### src/rtl/sram_arbiter_if.sv
// Bus bundle for sram_arbiter: display read port, renderer write port, swap control and SRAM side.
// stall_cycles exists only when SRAM_ARB_STATS_EN is defined.
interface sram_arbiter_if #(
  parameter int unsigned ADDR_W = 19
);
  logic              disp_read;
  logic [ADDR_W-1:0] disp_addr;
  logic              disp_last;
  logic [31:0]       disp_data;
  logic              wr_valid;
  logic              wr_ready;
  logic [ADDR_W-1:0] wr_addr;
  logic [31:0]       wr_data;
  logic [3:0]        wr_be;
  logic              render_done;
  logic              swap_done;
  logic              front_sel;
  logic              sram_read;
  logic              sram_we;
  logic [ADDR_W:0]   sram_addr;
  logic [31:0]       sram_wdata;
  logic [3:0]        sram_be;
  logic [31:0]       sram_rdata;
`ifdef SRAM_ARB_STATS_EN
  logic [15:0]       stall_cycles;
`endif

  modport slave (
    input  disp_read, disp_addr, disp_last, wr_valid, wr_addr, wr_data, wr_be,
           render_done, sram_rdata,
`ifdef SRAM_ARB_STATS_EN
    output stall_cycles,
`endif
    output disp_data, wr_ready, swap_done, front_sel, sram_read, sram_we, sram_addr,
           sram_wdata, sram_be
  );

  modport master (
    output disp_read, disp_addr, disp_last, wr_valid, wr_addr, wr_data, wr_be,
           render_done, sram_rdata,
`ifdef SRAM_ARB_STATS_EN
    input  stall_cycles,
`endif
    input  disp_data, wr_ready, swap_done, front_sel, sram_read, sram_we, sram_addr,
           sram_wdata, sram_be
  );
endinterface

### src/rtl/sram_arbiter.sv
// Double-buffered SRAM arbiter: display reads take priority, renderer writes are queued and
// drained into the back buffer; buffers swap on a frame boundary. Optional SRAM_ARB_STATS_EN.
module sram_arbiter #(
  parameter int unsigned FIFO_DEPTH = 4,
  parameter int unsigned ADDR_W     = 19
) (
  input  logic          clk,
  input  logic          rst,
  sram_arbiter_if.slave bus
);
  localparam int unsigned PTR_W = $clog2(FIFO_DEPTH);

  typedef enum logic [1:0] {
    RENDER     = 2'd0,
    DRAIN      = 2'd1,
    WAIT_FRAME = 2'd2
  } state_t;

  state_t r_state;
  state_t w_state_nxt;
  logic   r_front_sel;
  logic   r_swap_done;

  logic [ADDR_W-1:0] r_mem_addr [FIFO_DEPTH];
  logic [31:0]       r_mem_data [FIFO_DEPTH];
  logic [3:0]        r_mem_be   [FIFO_DEPTH];
  logic [PTR_W:0]    r_wptr;
  logic [PTR_W:0]    r_rptr;

  logic w_empty;
  logic w_full;
  logic w_ready;
  logic w_push;
  logic w_pop;
  logic w_swap;

  // Extra pointer bit distinguishes full from empty when the index bits match.
  assign w_empty = (r_wptr == r_rptr);
  assign w_full  = (r_wptr[PTR_W] != r_rptr[PTR_W]) &&
                   (r_wptr[PTR_W-1:0] == r_rptr[PTR_W-1:0]);
  assign w_ready = !rst && (r_state == RENDER) && !w_full;
  assign w_push  = bus.wr_valid && w_ready;
  assign w_pop   = !rst && !bus.disp_read && !w_empty;
  assign w_swap  = (r_state == WAIT_FRAME) && bus.disp_last;

  always_ff @(posedge clk or posedge rst) begin
    if (rst) begin
      r_wptr <= '0;
      r_rptr <= '0;
    end else begin
      if (w_push) r_wptr <= r_wptr + 1'b1;
      if (w_pop)  r_rptr <= r_rptr + 1'b1;
    end
  end

  always_ff @(posedge clk) begin
    if (w_push) begin
      r_mem_addr[r_wptr[PTR_W-1:0]] <= bus.wr_addr;
      r_mem_data[r_wptr[PTR_W-1:0]] <= bus.wr_data;
      r_mem_be[r_wptr[PTR_W-1:0]]   <= bus.wr_be;
    end
  end

  always_ff @(posedge clk or posedge rst) begin
    if (rst) begin
      r_state     <= RENDER;
      r_front_sel <= 1'b0;
      r_swap_done <= 1'b0;
    end else begin
      r_state     <= w_state_nxt;
      r_swap_done <= w_swap;
      if (w_swap) r_front_sel <= ~r_front_sel;
    end
  end

  always_comb begin
    w_state_nxt = r_state;
    unique case (r_state)
      RENDER:     if (bus.render_done) w_state_nxt = DRAIN;
      DRAIN:      if (w_empty)         w_state_nxt = WAIT_FRAME;
      WAIT_FRAME: if (bus.disp_last)   w_state_nxt = RENDER;
      default:                         w_state_nxt = RENDER;
    endcase
  end

  always_comb begin
    bus.sram_read  = 1'b0;
    bus.sram_we    = 1'b0;
    bus.sram_addr  = '0;
    bus.sram_wdata = '0;
    bus.sram_be    = '0;
    if (bus.disp_read) begin
      bus.sram_read = 1'b1;
      bus.sram_addr = {r_front_sel, bus.disp_addr};
    end else if (w_pop) begin
      bus.sram_we    = 1'b1;
      bus.sram_addr  = {~r_front_sel, r_mem_addr[r_rptr[PTR_W-1:0]]};
      bus.sram_wdata = r_mem_data[r_rptr[PTR_W-1:0]];
      bus.sram_be    = r_mem_be[r_rptr[PTR_W-1:0]];
    end
  end

  assign bus.disp_data = bus.sram_rdata;
  assign bus.wr_ready  = w_ready;
  assign bus.swap_done = r_swap_done;
  assign bus.front_sel = r_front_sel;

`ifdef SRAM_ARB_STATS_EN
  logic [15:0] r_stall_cnt;

  always_ff @(posedge clk or posedge rst) begin
    if (rst) begin
      r_stall_cnt <= '0;
    end else if (w_swap) begin
      r_stall_cnt <= '0;
    end else if (bus.wr_valid && !w_ready && (r_stall_cnt != '1)) begin
      r_stall_cnt <= r_stall_cnt + 16'd1;
    end
  end

  assign bus.stall_cycles = r_stall_cnt;
`endif
endmodule

### src/flat_wrapper.sv
// flat-port wrapper written by rule: the top's interface ports become plain ports
module sram_arbiter_flat 
#(
  parameter int unsigned FIFO_DEPTH = 4,
  parameter int unsigned ADDR_W     = 19
)
  (clk, rst, bus_disp_read, bus_disp_addr, bus_disp_last, bus_wr_valid, bus_wr_addr, bus_wr_data, bus_wr_be, bus_render_done, bus_sram_rdata, bus_disp_data, bus_wr_ready, bus_swap_done, bus_front_sel, bus_sram_read, bus_sram_we, bus_sram_addr, bus_sram_wdata, bus_sram_be);
  sram_arbiter_if #(.ADDR_W(ADDR_W)) bus_i ();
  input  logic clk;
  input  logic rst;
  input wire logic [$bits(bus_i.disp_read)-1:0] bus_disp_read;
  input wire logic [$bits(bus_i.disp_addr)-1:0] bus_disp_addr;
  input wire logic [$bits(bus_i.disp_last)-1:0] bus_disp_last;
  input wire logic [$bits(bus_i.wr_valid)-1:0] bus_wr_valid;
  input wire logic [$bits(bus_i.wr_addr)-1:0] bus_wr_addr;
  input wire logic [$bits(bus_i.wr_data)-1:0] bus_wr_data;
  input wire logic [$bits(bus_i.wr_be)-1:0] bus_wr_be;
  input wire logic [$bits(bus_i.render_done)-1:0] bus_render_done;
  input wire logic [$bits(bus_i.sram_rdata)-1:0] bus_sram_rdata;
  output wire logic [$bits(bus_i.disp_data)-1:0] bus_disp_data;
  output wire logic [$bits(bus_i.wr_ready)-1:0] bus_wr_ready;
  output wire logic [$bits(bus_i.swap_done)-1:0] bus_swap_done;
  output wire logic [$bits(bus_i.front_sel)-1:0] bus_front_sel;
  output wire logic [$bits(bus_i.sram_read)-1:0] bus_sram_read;
  output wire logic [$bits(bus_i.sram_we)-1:0] bus_sram_we;
  output wire logic [$bits(bus_i.sram_addr)-1:0] bus_sram_addr;
  output wire logic [$bits(bus_i.sram_wdata)-1:0] bus_sram_wdata;
  output wire logic [$bits(bus_i.sram_be)-1:0] bus_sram_be;
  assign bus_i.disp_read = bus_disp_read;
  assign bus_i.disp_addr = bus_disp_addr;
  assign bus_i.disp_last = bus_disp_last;
  assign bus_i.wr_valid = bus_wr_valid;
  assign bus_i.wr_addr = bus_wr_addr;
  assign bus_i.wr_data = bus_wr_data;
  assign bus_i.wr_be = bus_wr_be;
  assign bus_i.render_done = bus_render_done;
  assign bus_i.sram_rdata = bus_sram_rdata;
  assign bus_disp_data = bus_i.disp_data;
  assign bus_wr_ready = bus_i.wr_ready;
  assign bus_swap_done = bus_i.swap_done;
  assign bus_front_sel = bus_i.front_sel;
  assign bus_sram_read = bus_i.sram_read;
  assign bus_sram_we = bus_i.sram_we;
  assign bus_sram_addr = bus_i.sram_addr;
  assign bus_sram_wdata = bus_i.sram_wdata;
  assign bus_sram_be = bus_i.sram_be;
  sram_arbiter #(.FIFO_DEPTH(FIFO_DEPTH), .ADDR_W(ADDR_W)) u_core (.clk(clk), .rst(rst), .bus(bus_i));
endmodule
### config.mk
export PLATFORM = asap7
export DESIGN_NAME = sram_arbiter_flat
export DESIGN_NICKNAME = d
export VERILOG_FILES = /design/src/rtl/sram_arbiter_if.sv /design/src/rtl/sram_arbiter.sv /design/src/flat_wrapper.sv
export SDC_FILE = /design/constraint.sdc
export NUM_CORES = 1
export LEC_CHECK = 0
export ABC_AREA = 1
export BUFFER_PORTS_ARGS = -buffer_cell BUFx2_ASAP7_75t_R
export CAP_MARGIN = 20
export CORE_MARGIN = 1
export CORE_UTILIZATION = 30
export CORNER = WC
export CTS_BUF_LIST = BUFx4_ASAP7_75t_R
export CTS_CLUSTER_DIAMETER = 10
export DETAILED_ROUTE_END_ITERATION = 7
export MAX_ROUTING_LAYER = M5
export PLACE_DENSITY = 0.55
export SYNTH_ARGS = -nofsm -noshare
export SYNTH_HDL_FRONTEND = slang
export SYNTH_SLANG_ARGS = --single-unit
### constraint.sdc
# times in ps, capacitances in fF
create_clock -name clk -period 1230 [get_ports clk]
set_input_delay 184.5 -clock clk [delete_from_list [all_inputs] [get_ports clk]]
set_output_delay 184.5 -clock clk [all_outputs]
set_load 1 [all_outputs]
Yosys cells after proc, flatten, opt, wreduce, memory -nomap -nowiden --
Memories as Yosys holds them, arrays and structs flattened. Index checks and enable logic that the tools add are counted.
Word-level totals: bits in writable memories 220, input bits 112, bits in registers 10, logic and storage cells 47, memories 3
Cells by class: equal/unequal tests 8, reductions and logical operators 13, add/subtract/negate cells 2, multiplexer cells 15, bitwise gates (word level) 1
Memory list:
- u_core.r_mem_data | depth 4, width 32, read ports 1, clocked after Yosys merged registers in 0, write ports 1, RTL line sram_arbiter.sv:25 | logic [31:0] r_mem_data [FIFO_DEPTH];
- u_core.r_mem_addr | depth 4, width 19, read ports 1, clocked after Yosys merged registers in 0, write ports 1, RTL line sram_arbiter.sv:24 | logic [ADDR_W-1:0] r_mem_addr [FIFO_DEPTH];
- u_core.r_mem_be | depth 4, width 4, read ports 1, clocked after Yosys merged registers in 0, write ports 1, RTL line sram_arbiter.sv:26 | logic [3:0] r_mem_be [FIFO_DEPTH];
Operators by type and width (count):
- $mux 32 | 2
- $mux 20 | 2
- $mux 4 | 2
- $logic_and 1x1->1 | 7
- $add 3x1->3 const B | 2
- $mux 2 | 3
- $pmux 2 s3 | 1
- $mux 1 | 5
- $logic_not 1->1 | 4
- $ne 2x2->1 const B | 2
- $eq 3x3->1 | 1
- $reduce_and 3->1 | 1
- $eq 2x1->1 const B | 1
- $eq 2x2->1 | 1
- $eq 2x2->1 const B | 1
- $logic_not 2->1 | 1
- $ne 2x1->1 const B | 1
- $ne 1x1->1 | 1
- $not 1->1 | 1

Logic depth before layout (Yosys ltp) --
Gate-level depths: netlist of the first run.
depth after elaboration 7, mapped depth 9, gate-level depth less buffers 7

Worst setup path after synthesis of the first run --
Ideal clock, no wire load.
path kind input to output, from input rst, to output bus_sram_addr[0], data arrival time 369.9 ps, buffers on the path 1, data required time 1045.5 ps, stages on the path 5, setup slack 675.6 ps, cell sequence INVx2 -> NAND2x1 -> NOR2x1 -> BUFx2 -> AO22x1
On the way: cells in the longest elaborated chain, start to end 5
Ends and longest elaborated chain:
- from (decl) | RTL line flat_wrapper.sv:10 | input logic rst;
- $logic_not 1->1 | RTL line sram_arbiter.sv:43 | assign w_pop = !rst && !bus.disp_read && !w_empty;
- $logic_and 1x1->1 (2 in series) | RTL line sram_arbiter.sv:43
- $mux 20 | RTL line sram_arbiter.sv:95 | end else if (w_pop) begin
- $mux 20 | RTL line sram_arbiter.sv:92 | if (bus.disp_read) begin
- to (decl) | RTL line flat_wrapper.sv:26 | output wire logic [$bits(bus_i.sram_addr)-1:0] bus_sram_addr;
Every way passes these cells.

Worst setup path after layout of the first run --
from register u_core.r_rptr[0], to output bus_sram_wdata[28]
On the way: cells in the longest elaborated chain, start to end 5, elaborated cells between the ends (all ways) 6, classes of those cells eq/ne (1); mux (2); reduce/logical (2); memory (1)
Ends and longest elaborated chain:
- from (decl) | RTL line sram_arbiter.sv:28 | logic [PTR_W:0] r_rptr;
- from (signal assigned) | RTL line sram_arbiter.sv:52 | if (w_pop) r_rptr <= r_rptr + 1'b1;
- $eq 3x3->1 | RTL line sram_arbiter.sv:38 | assign w_empty = (r_wptr == r_rptr);
- $logic_not 1->1 | RTL line sram_arbiter.sv:43
- $logic_and 1x1->1 | RTL line sram_arbiter.sv:43
- $mux 32 (*) | RTL line sram_arbiter.sv:95
- $mux 32 (*) | RTL line sram_arbiter.sv:92
- to (decl) | RTL line flat_wrapper.sv:27 | output wire logic [$bits(bus_i.sram_wdata)-1:0] bus_sram_wdata;
Mark *: on every way between the ends. The rest lies on a longest branch, timed or not.

==> results of run 1 <==
path summary, 6_finish.rpt:
check	cells after the start	endpoint
max	6	bus_sram_wdata[28]
min	2	u_core.r_rptr[0]$_DFFE_PP0P_
max reg2reg	8	u_core.r_mem_data[2][9]$_DFFE_PP_
min reg2reg	3	u_core.r_mem_data[0][18]$_DFFE_PP_
max in group asynchronous	2	u_core.bus.front_sel$_DFFE_PP0P_
min in group clk	2	u_core.bus.swap_done$_DFF_PP0_
kinds of logic after synthesis:
| logic type | share of synthesized area |
|---|---|
| compound gates | 0.246 |
| other cells | 0.000199 |
| flops | 0.309 |
| buf+inv | 0.143 |
| xor+xnor | 0.00816 |
| simple gates | 0.294 |
worst register-to-register path, stage by stage, from the launching register on:
cell	delay [ps]
DFFASRHQNx1	168
BUFx5	111
XOR2x1	89
NOR2x1	34
AOI21x1	32
NAND2x2	102
BUFx5	168
OAI21x1	76
NAND2x2	28
cells in the final DEF, fill, tap and decap left out, drive strengths merged:
| cell type | synthesis | final |
|---|---|---|
| INV | 236 | 248 |
| NAND2 | 245 | 245 |
| BUF | 226 | 240 |
| OAI21 | 224 | 224 |
| NAND3 | 220 | 220 |
| DFFHQN | 220 | 220 |
| OA21 | 180 | 180 |
| AO21 | 80 | 80 |
| AO22 | 19 | 19 |
| DFFASRHQN | 10 | 10 |
| TIEHI | 1 | 10 |
| NOR2 | 9 | 9 |
| XOR2 | 8 | 8 |
| AND3 | 4 | 4 |
| XNOR2 | 3 | 3 |
| AND2 | 2 | 2 |
| AOI21 | 1 | 1 |
state kept, by name (all words and copies together) (netlist names):
| signal | flops |
|---|---|
| u_core.r_mem_data | 128 |
| u_core.r_mem_addr | 76 |
| u_core.r_mem_be | 16 |
| u_core.r_rptr | 3 |
| u_core.r_wptr | 3 |
| u_core.r_state | 2 |
| u_core.bus.front_sel | 1 |
| u_core.bus.swap_done | 1 |
stage by stage:
stage | instances | util | worst slack, ps
2_1_floorplan | 1697 | - | 676
3_3_place_gp | 1888 | 0.304 | 414
3_5_place_dp | 1888 | 0.304 | 402
4_1_cts | 1971 | 0.315 | 248
5_1_grt | 1971 | 0.315 | 214
6_report | 1971 | 0.315 | 266
metal layers:
layer  vias to the layer above  share of wire
M1                        5367              -
M2                        7735           0.41
M3                         575           0.48
M4                         206          0.068
M5                           0          0.041
M6                           0              0
M7                           -              0
power breakdown:
part / leakage, nW / total, mW / internal (mW) / switching, mW
Combinational: 1450 / 0.598 / 0.232 / 0.364
Clock: 126 / 0.151 / 0.0819 / 0.0695
Sequential: 665 / 0.345 / 0.314 / 0.0304
cell type report:
type                       instances  area (um2)
fill                            3381         494
multi-input combinational        995         120
sequential                       230        67.9
timing repair buffer             169        12.9
inverter                         236        10.6
clock buffer                      71        7.25
tap                              248        7.23
clock inverter                    12       0.729
tie                               10       0.437
==> metrics.md, run 1 <==
| Metric | Value |
|---|---|
| Arr. time, crit path | `779 ps` |
| Starting Density | `0.305` |
| Vias per inst | `7.04` |
| Register area share after synthesis | `0.309` |
| Unique masters post-synth | `26` |
| Hpwl dp | `2940 um` |
| Maximum clock rate | `1.04 GHz` |
| CTS clk-pin slew, worst paths | `28 ps` |
| Synth area leaders | `DFFHQNx1 (29%), NAND3x1 (16%), OAI21x1 (12%)` |
| Cells along the critical path | `INVx4 > BUFx3 > OA21x2 > OA21x2 > OA21x2 > BUFx2` |
| CP Max Fanout | `68` |
| Max Slew Vio Count | `0` |
| M3 wire len | `2380 um` |
| Most Crowded Layer GR | `M2` |
| Pwr dens | `4810 nW/um2` |
| Post-CTS sizing | `0` |
| GP Congestion | `0.556` |
| CP Launch Type | `register` |
| Clock skew | `12.4 ps` |
| CP peak stage delay | `168 ps` |
| Cell family with most CP delay | `buffers and inverters` |
| Slowest cell on the critical path | `DFFASRHQNx1` |
| Num rows | `99` |
| Worst R2R Setup Slack | `394 ps` |
| Layout net count | `1799` |
| Critical Path Source | `u_core.r_rptr[0]$_DFFE_PP0P_` |
| Num Clock Sinks | `230` |
| Core area | `722 um2` |
| Hold Buf Count CTS | `0` |
| Worst Tran Pin Value | `294 ps` |
| CP bufs+invs | `3` |
| Gr usage total | `0.0918` |
| Top-area cell type share of the netlist area | `0.292` |
| Fin area | `228 um2` |
| Clk root buf | `BUFx4` |
| Worst EP required | `1046 ps` |
| Grt M2 use | `0.163` |
| Hold slack | `52.7 ps` |
| Post-Syn Area | `220 um2` |
| Synth cell count leaders | `INVx1 (235), OAI21x1 (224), DFFHQNx1 (220), NAND3x1 (220), OA21x2 (180)` |
| Post-DP Area | `220 um2` |
| Max capacitance violation total | `0` |
| CTS Buf Count | `45` |
| Total negative slack | `0 ps` |
| Die W | `29.1 um` |
| Yosys reg bits | `230` |
| Final period util | `0.783` |
| Pin count of the biggest net entering global routing | `70` |
| WL final | `4910 um` |
| Status | `finished clean` |
| Slew headroom | `0.0824` |
| Clock tree buffer depth | `3` |
| Grt total ovfl | `0` |
| Die height | `29.1 um` |
| Ant diodes | `0` |
| Area of the die | `845 um2` |
| Crit end category | `primary output` |
| Crit path time final | `964 ps` |
| Area leader, netlist | `DFFHQNx1` |
| Layout cell share with drive strength beyond 1 | `0.326` |
| Port Buffer Count | `140` |
| VDD IR max | `0.00194 V` |
| Reg2reg start | `u_core.r_rptr[0]$_DFFE_PP0P_` |
| First-pass GRT wire length | `7440 um` |
| CTS H-Tree Depth | `2` |
| Drt wl/cell | `2.49 um` |
| Final setup fails | `0` |
| Io pins | `205` |
| Detail Route Antenna Nets | `0` |
| Post-Syn Area per Cell | `0.130 um2` |
| P_leak | `2240 nW` |
| Crit Path Class | `register to primary output` |
| Synth warnings | `1` |
| DR iter-0 viols | `192` |
| CTS tree | `built` |
| M4 Use GR | `0.0172` |
| Worst skew pair latency | `146 ps` |
| Gate count of the mapped netlist | `1688` |
| Top FF cell, synth | `DFFHQNx1` |
| Hold Vio Cnt, Final | `0` |
| Area growth, synth to finish | `3.53%` |
| Number of setup buffers added after CTS | `0` |
| Async set-reset flop share out of synthesis | `0.0435` |
| Vias | `13900` |
| PnR Total Power | `1.09 mW` |
| M4 WL | `334 um` |
| Vias in the first global route | `13300` |
| Worst Hold Class | `input pin to async pin` |
| Most frequent cell after synthesis | `INVx1` |
| Crit path top cell by count | `OA21x2` |
| M3 usage in global routing | `0.143` |
| RSZ-0062 raised after global routing | `no` |
| Wire length on M2 | `2000 um` |
| Drc violations | `0` |
| First drt pass iteration count | `4` |
Power figures use the tool's default switching activity.
==> run 2, diff against run 1 <==
PLACE_DENSITY = 0.56   (was 0.55)
clock period = 770 ps   (was 1230 ps; I/O delays follow)
==> run 2 against run 1 <==
Effect of this change: cell count increased by 0.71%; register-to-register slack worse by 210 ps; combinational power rose by 62%; sequential power grew 59%; routed wire length barely moved; critical path type unchanged; critical endpoint is now bus_sram_addr[8].
==> metrics.md, run 2 (same netlist as run 1, synthesis figures left out) <==
| Metric | Value |
|---|---|
| Port Buffer Count | `140 (unchanged)` |
| Worst Hold Class | `input pin to register (was input pin to async pin)` |
| Starting Density | `0.305 (unchanged)` |
| Clock tree buffer depth | `3 (unchanged)` |
| Wire length on M2 | `2020 um (was 2000 um)` |
| Detail Route Antenna Nets | `0 (unchanged)` |
| Maximum clock rate | `1.38 GHz` |
| Largest register FFs | `128 (unchanged)` |
| Total negative slack | `0 ps (unchanged)` |
| Io pins | `205 (unchanged)` |
| Vias in the first global route | `13300 (about the same)` |
| Die height | `29.1 um (unchanged)` |
| Cell family with most CP delay | `buffers and inverters (unchanged)` |
| CTS clk-pin slew, worst paths | `27 ps (was 28 ps)` |
| Final setup fails | `0 (unchanged)` |
| First-pass GRT wire length | `7420 um (was 7440 um)` |
| WL final | `4910 um (about the same)` |
| Clock skew | `14.6 ps (was 12.4 ps)` |
| Most frequent cells in the layout | `INVx1 (229), OAI21x1 (224), NAND3x1 (220), DFFHQNx1 (220), OA21x2 (180) (unchanged)` |
| Drc violations | `0 (unchanged)` |
| Worst skew pair latency | `145 ps (was 146 ps)` |
| Pin count of the biggest net entering global routing | `63 (was 70)` |
| CP Launch Type | `register (unchanged)` |
| Final period util | `0.942` |
| Gr usage total | `0.0915 (was 0.0918)` |
| P_leak | `2280 nW (was 2240 nW)` |
| Vias | `13900 (about the same)` |
| Clk root buf | `BUFx4 (unchanged)` |
| Hpwl dp | `3100 um (was 2940 um)` |
| VDD IR max | `0.00227 V (was 0.00194 V)` |
| Status | `finished clean (unchanged)` |
| Crit path top cell by count | `AO21x1 (was OA21x2)` |
| Num rows | `99 (unchanged)` |
| Arr. time, crit path | `610 ps (was 779 ps)` |
| Crit Path Class | `register to primary output (unchanged)` |
| Most common cell after layout, fill and taps aside | `INVx1 (unchanged)` |
| CTS Buf Count | `44 (was 45)` |
| RSZ-0062 raised after global routing | `no (unchanged)` |
| CP bufs+invs | `3 (unchanged)` |
| CTS H-Tree Depth | `2 (unchanged)` |
| Grt total ovfl | `0 (unchanged)` |
| CP peak stage delay | `132 ps (was 168 ps)` |
| Slew headroom | `0.232 (was 0.0824)` |
| Area growth, synth to finish | `4.25% (was 3.53%)` |
| First drt pass iteration count | `4 (unchanged)` |
| Cells along the critical path | `INVx3 > BUFx6f > AO21x1 > AO21x1 > NAND2x1 > AO22x1 > BUFx2 (was INVx4 > BUFx3 > OA21x2 > OA21x2 > OA21x2 > BUFx2)` |
| M3 wire len | `2380 um (about the same)` |
| Pwr dens | `7660 nW/um2 (was 4810 nW/um2)` |
| Layout cell share with drive strength beyond 1 | `0.332 (was 0.326)` |
| CP Max Fanout | `29 (was 68)` |
| Layout net count | `1816 (was 1799)` |
| Slowest cell on the critical path | `DFFASRHQNx1 (unchanged)` |
| Num Clock Sinks | `230 (unchanged)` |
| Vias per inst | `7.00 (was 7.04)` |
| Worst EP required | `655 ps (was 1046 ps)` |
| Crit end category | `primary output (unchanged)` |
| Max Slew Vio Count | `0 (unchanged)` |
| Crit path time final | `726 ps` |
| Pre-CTS worst setup slack | `169 ps (was 402 ps)` |
| Hold slack | `14.8 ps (was 52.7 ps)` |
| Worst Tran Pin Value | `246 ps (was 294 ps)` |
| GP Congestion | `0.563 (was 0.556)` |
| Hold Vio Cnt, Final | `0 (unchanged)` |
| Core area | `722 um2 (unchanged)` |
| Ant diodes | `0 (unchanged)` |
| Max capacitance violation total | `0 (unchanged)` |
| CTS tree | `built (unchanged)` |
| DR iter-0 viols | `211 (was 192)` |
| Area of the die | `845 um2 (unchanged)` |
| Die W | `29.1 um (unchanged)` |
| M4 WL | `292 um (was 334 um)` |
| Final worst slack | `44.4 ps (was 266 ps)` |
| Drt wl/cell | `2.47 um (was 2.49 um)` |
| PnR Total Power | `1.75 mW (was 1.09 mW)` |
## run 2: changes by cell type in the layout (fill, tap and decap cells not counted)
cell,previous run,this run
INVx4,6,4
BUFx6f,4,13
BUFx4,71,68
BUFx2,152,162
INVx3,1,2
BUFx3,8,7
INVx5,0,1
INVx2,12,11
## run 2: layout make-up
type	instances	area [um2]
Inverter	236	10.6
Tap cell	248	7.23
Timing Repair Buffer	187	14.9
Clock inverter	11	0.656
Fill cell	3397	493
Tie cell	10	0.437
Multi-Input combinational cell	995	120
Clock buffer	68	6.94
Sequential cell	230	67.9
## run 2: power by group
group	total, mW	switching [mW]	internal, mW
registers	0.550	0.0476	0.502
logic	0.970	0.590	0.379
clock network	0.235	0.110	0.125
total	1.75	0.747	1.01
## run 2: path summary, 6_finish.rpt
check	from	end	slack, ps	cells after the start
max	u_core.r_rptr[1]$_DFFE_PP0P_	bus_sram_addr[8]	44	7
min	bus_wr_valid	u_core.r_wptr[2]$_DFFE_PP0P_	15	3
max reg2reg	u_core.r_wptr[0]$_DFFE_PP0P_	u_core.r_mem_data[1][3]$_DFFE_PP_	179	8
min reg2reg	u_core.r_mem_data[0][16]$_DFFE_PP_	u_core.r_mem_data[0][16]$_DFFE_PP_	91	3
max in group asynchronous	rst	u_core.r_wptr[0]$_DFFE_PP0P_	698	4
min in group asynchronous	rst	u_core.bus.swap_done$_DFF_PP0_	36	4
## run 2: metrics by stage
step,instance area [um2],utilization,cells
3_3_place_gp,221,0.306,1900
6_report,229,0.318,1985
4_1_cts,229,0.317,1981
2_1_floorplan,220,-,1697
5_1_grt,229,0.318,1985
3_5_place_dp,221,0.306,1900
## run 2: per-layer routing
metal / vias to the layer above / track usage / share of wire
M4: 206 / 0.0149 / 0.059
M6: 0 / - / 0
M5: 0 / 0.0212 / 0.044
M1: 5399 / - / -
M3: 504 / 0.142 / 0.48
M7: - / - / 0
M2: 7777 / 0.164 / 0.41
## run 2: repair_timing
action | CTS | global route
endpoints found under the setup margin | 0 | 33
endpoints found under the hold margin | 11 | 10
hold buffers | 2 | 1
setup buffers | 0 | 3
resized for setup | 0 | 4
## run 2: tightest hold or removal path: cells and delay by family
| kind | cells | cell delay (ps) |
|---|---|---|
| buf+inv | 1 | 26 |
| compound gates | 2 | 43 |
==> run 3, diff against run 2 <==
BUFFER_PORTS_ARGS = unset   (was -buffer_cell BUFx2_ASAP7_75t_R)
DONT_BUFFER_PORTS = 1   (was unset)
PLACE_DENSITY = 0.54   (was 0.56)
==> run 3 against run 2 <==
Effect of this change: critical path depth down 2; via count down 2.5%; total power down 2.3%.
==> metrics.md, run 3 (same netlist as run 1, synthesis figures left out) <==
| Metric | Value |
|---|---|
| Status | `finished clean (unchanged)` |
| Num Clock Sinks | `230 (unchanged)` |
| Arr. time, crit path | `606 ps (was 610 ps)` |
| Core area | `722 um2 (unchanged)` |
| Drc violations | `0 (unchanged)` |
| GP Congestion | `0.553 (was 0.563)` |
| Area growth, synth to finish | `1.14% (was 4.25%)` |
| Num rows | `99 (unchanged)` |
| Most frequent cells in the layout | `INVx1 (229), OAI21x1 (224), NAND3x1 (220), DFFHQNx1 (220), OA21x2 (180) (unchanged)` |
| Worst skew pair latency | `146 ps (was 145 ps)` |
| Final setup fails | `0 (unchanged)` |
| Layout net count | `1737 (was 1816)` |
| Vias per inst | `7.15 (was 7.00)` |
| Clock tree buffer depth | `3 (unchanged)` |
| WL final | `4890 um (was 4910 um)` |
| Clock skew | `12.8 ps (was 14.6 ps)` |
| FILL cells | `3353 (was 3397)` |
| CTS Buf Count | `46 (was 44)` |
| Port Buffer Count | `0 (was 140)` |
| CP Max Fanout | `53 (was 29)` |
| Gr usage total | `0.0905 (was 0.0915)` |
| DR iter-0 viols | `180 (was 211)` |
| Worst Hold Class | `input pin to register (unchanged)` |
| Largest register FFs | `128 (unchanged)` |
| RSZ-0062 raised after global routing | `no (unchanged)` |
| Maximum clock rate | `1.39 GHz (was 1.38 GHz)` |
| Final period util | `0.937 (was 0.942)` |
| Vias | `13500 (was 13900)` |
| Worst Tran Pin Value | `243 ps (was 246 ps)` |
| Detail Route Antenna Nets | `0 (unchanged)` |
| Most common cell after layout, fill and taps aside | `INVx1 (unchanged)` |
| Ant diodes | `0 (unchanged)` |
| Total negative slack | `0 ps (unchanged)` |
| Clk root buf | `BUFx4 (unchanged)` |
| Worst EP required | `655 ps (about the same)` |
| First drt pass iteration count | `3 (was 4)` |
| Crit path time final | `721 ps (was 726 ps)` |
| Crit Path Class | `register to primary output (unchanged)` |
| Pin count of the biggest net entering global routing | `64 (was 63)` |
| Hpwl dp | `3070 um (was 3100 um)` |
| Crit end category | `primary output (unchanged)` |
| Pwr dens | `7710 nW/um2 (was 7660 nW/um2)` |
| Max Slew Vio Count | `0 (unchanged)` |
| Starting Density | `0.305 (unchanged)` |
| VDD IR max | `0.00294 V (was 0.00227 V)` |
| Max capacitance violation total | `0 (unchanged)` |
| Hold slack | `18.4 ps (was 14.8 ps)` |
| Vias in the first global route | `13000 (was 13300)` |
| Grt total ovfl | `0 (unchanged)` |
| Die W | `29.1 um (unchanged)` |
| Io pins | `205 (unchanged)` |
| Hold Vio Cnt, Final | `0 (unchanged)` |
| CTS H-Tree Depth | `2 (unchanged)` |
| CP Launch Type | `register (unchanged)` |
| Drt wl/cell | `2.58 um (was 2.47 um)` |
| Slew headroom | `0.240 (was 0.232)` |
| Area of the die | `845 um2 (unchanged)` |
| P_leak | `2140 nW (was 2280 nW)` |
| CTS clk-pin slew, worst paths | `27 ps (about the same)` |
| First-pass GRT wire length | `7310 um (was 7420 um)` |
| Die height | `29.1 um (unchanged)` |
| CTS tree | `built (unchanged)` |
| Layout cell share with drive strength beyond 1 | `0.295 (was 0.332)` |
==> run 3: critical path: stages, from the launching register on <==
cell and delay (ps):
DFFASRHQNx1 136, INVx5 91, BUFx6f 81, OA21x2 53, OA21x2 33, OA21x2 36
==> run 3: cell type report <==
type	count	area, um2	area share
repair buffers	106	8.86	0.0399
clock buffers	62	6.33	0.0285
clock inverters	8	0.467	0.00210
flip-flops and latches	230	67.9	0.306
well taps	248	7.23	0.0325
inverters	236	10.6	0.0477
multi-input cells	995	120	0.542
tie cells	10	0.437	0.00197
==> run 3: per-stage QoR <==
stage | instances | instance area (um2) | setup slack (ps) | util | total power [mW]
after global placement | 1761 | 211 | 175 | 0.292 | 1.50
after CTS | 1893 | 222 | 9.76 | 0.308 | 1.73
after detailed placement | 1761 | 211 | 178 | 0.292 | 1.50
final | 1895 | 222 | 48.6 | 0.308 | 1.71
after floorplan | 1697 | 220 | 297 | - | 1.44
after global routing | 1895 | 222 | 7.54 | 0.308 | 1.79
==> run 3: final timing paths <==
kind                                                     from                                 end  slack (ps)  depth (start not counted)
max reg2reg                      u_core.r_rptr[0]$_DFFE_PP0P_  u_core.r_mem_data[3][17]$_DFFE_PP_         172                          7
min reg2reg                u_core.r_mem_data[0][16]$_DFFE_PP_  u_core.r_mem_data[0][16]$_DFFE_PP_          90                          3
max                              u_core.r_rptr[0]$_DFFE_PP0P_                   bus_sram_wdata[6]          49                          5
max in group asynchronous                                 rst        u_core.r_wptr[1]$_DFFE_PP0P_         696                          4
min in group asynchronous                                 rst      u_core.bus.swap_done$_DFF_PP0_          38                          4
min                                           bus_wr_data[19]  u_core.r_mem_data[0][19]$_DFFE_PP_          18                          3
==> run 3: power by group <==
part / internal, mW / total [mW] / switching, mW / leakage [nW]
Clock: 0.114 / 0.220 / 0.106 / 108
Sequential: 0.502 / 0.551 / 0.0478 / 665
Combinational: 0.360 / 0.945 / 0.583 / 1370
Total: 0.976 / 1.71 / 0.737 / 2140
==> run 3: layer usage <==
layer / track usage / vias to the layer above / wire length [um]
M7: - / - / 0
M6: - / 0 / 0
M5: 0.0182 / 0 / 191
M4: 0.0199 / 212 / 346
M3: 0.140 / 536 / 2330
M2: 0.161 / 7565 / 2020
M1: - / 5228 / -
==> run 3: timing repair <==
action,in CTS,in global routing
setup buffers,0,0
hold buffers,62,2
hold endpoints to repair,235,11
setup endpoints to repair,0,27
resized for setup,0,2
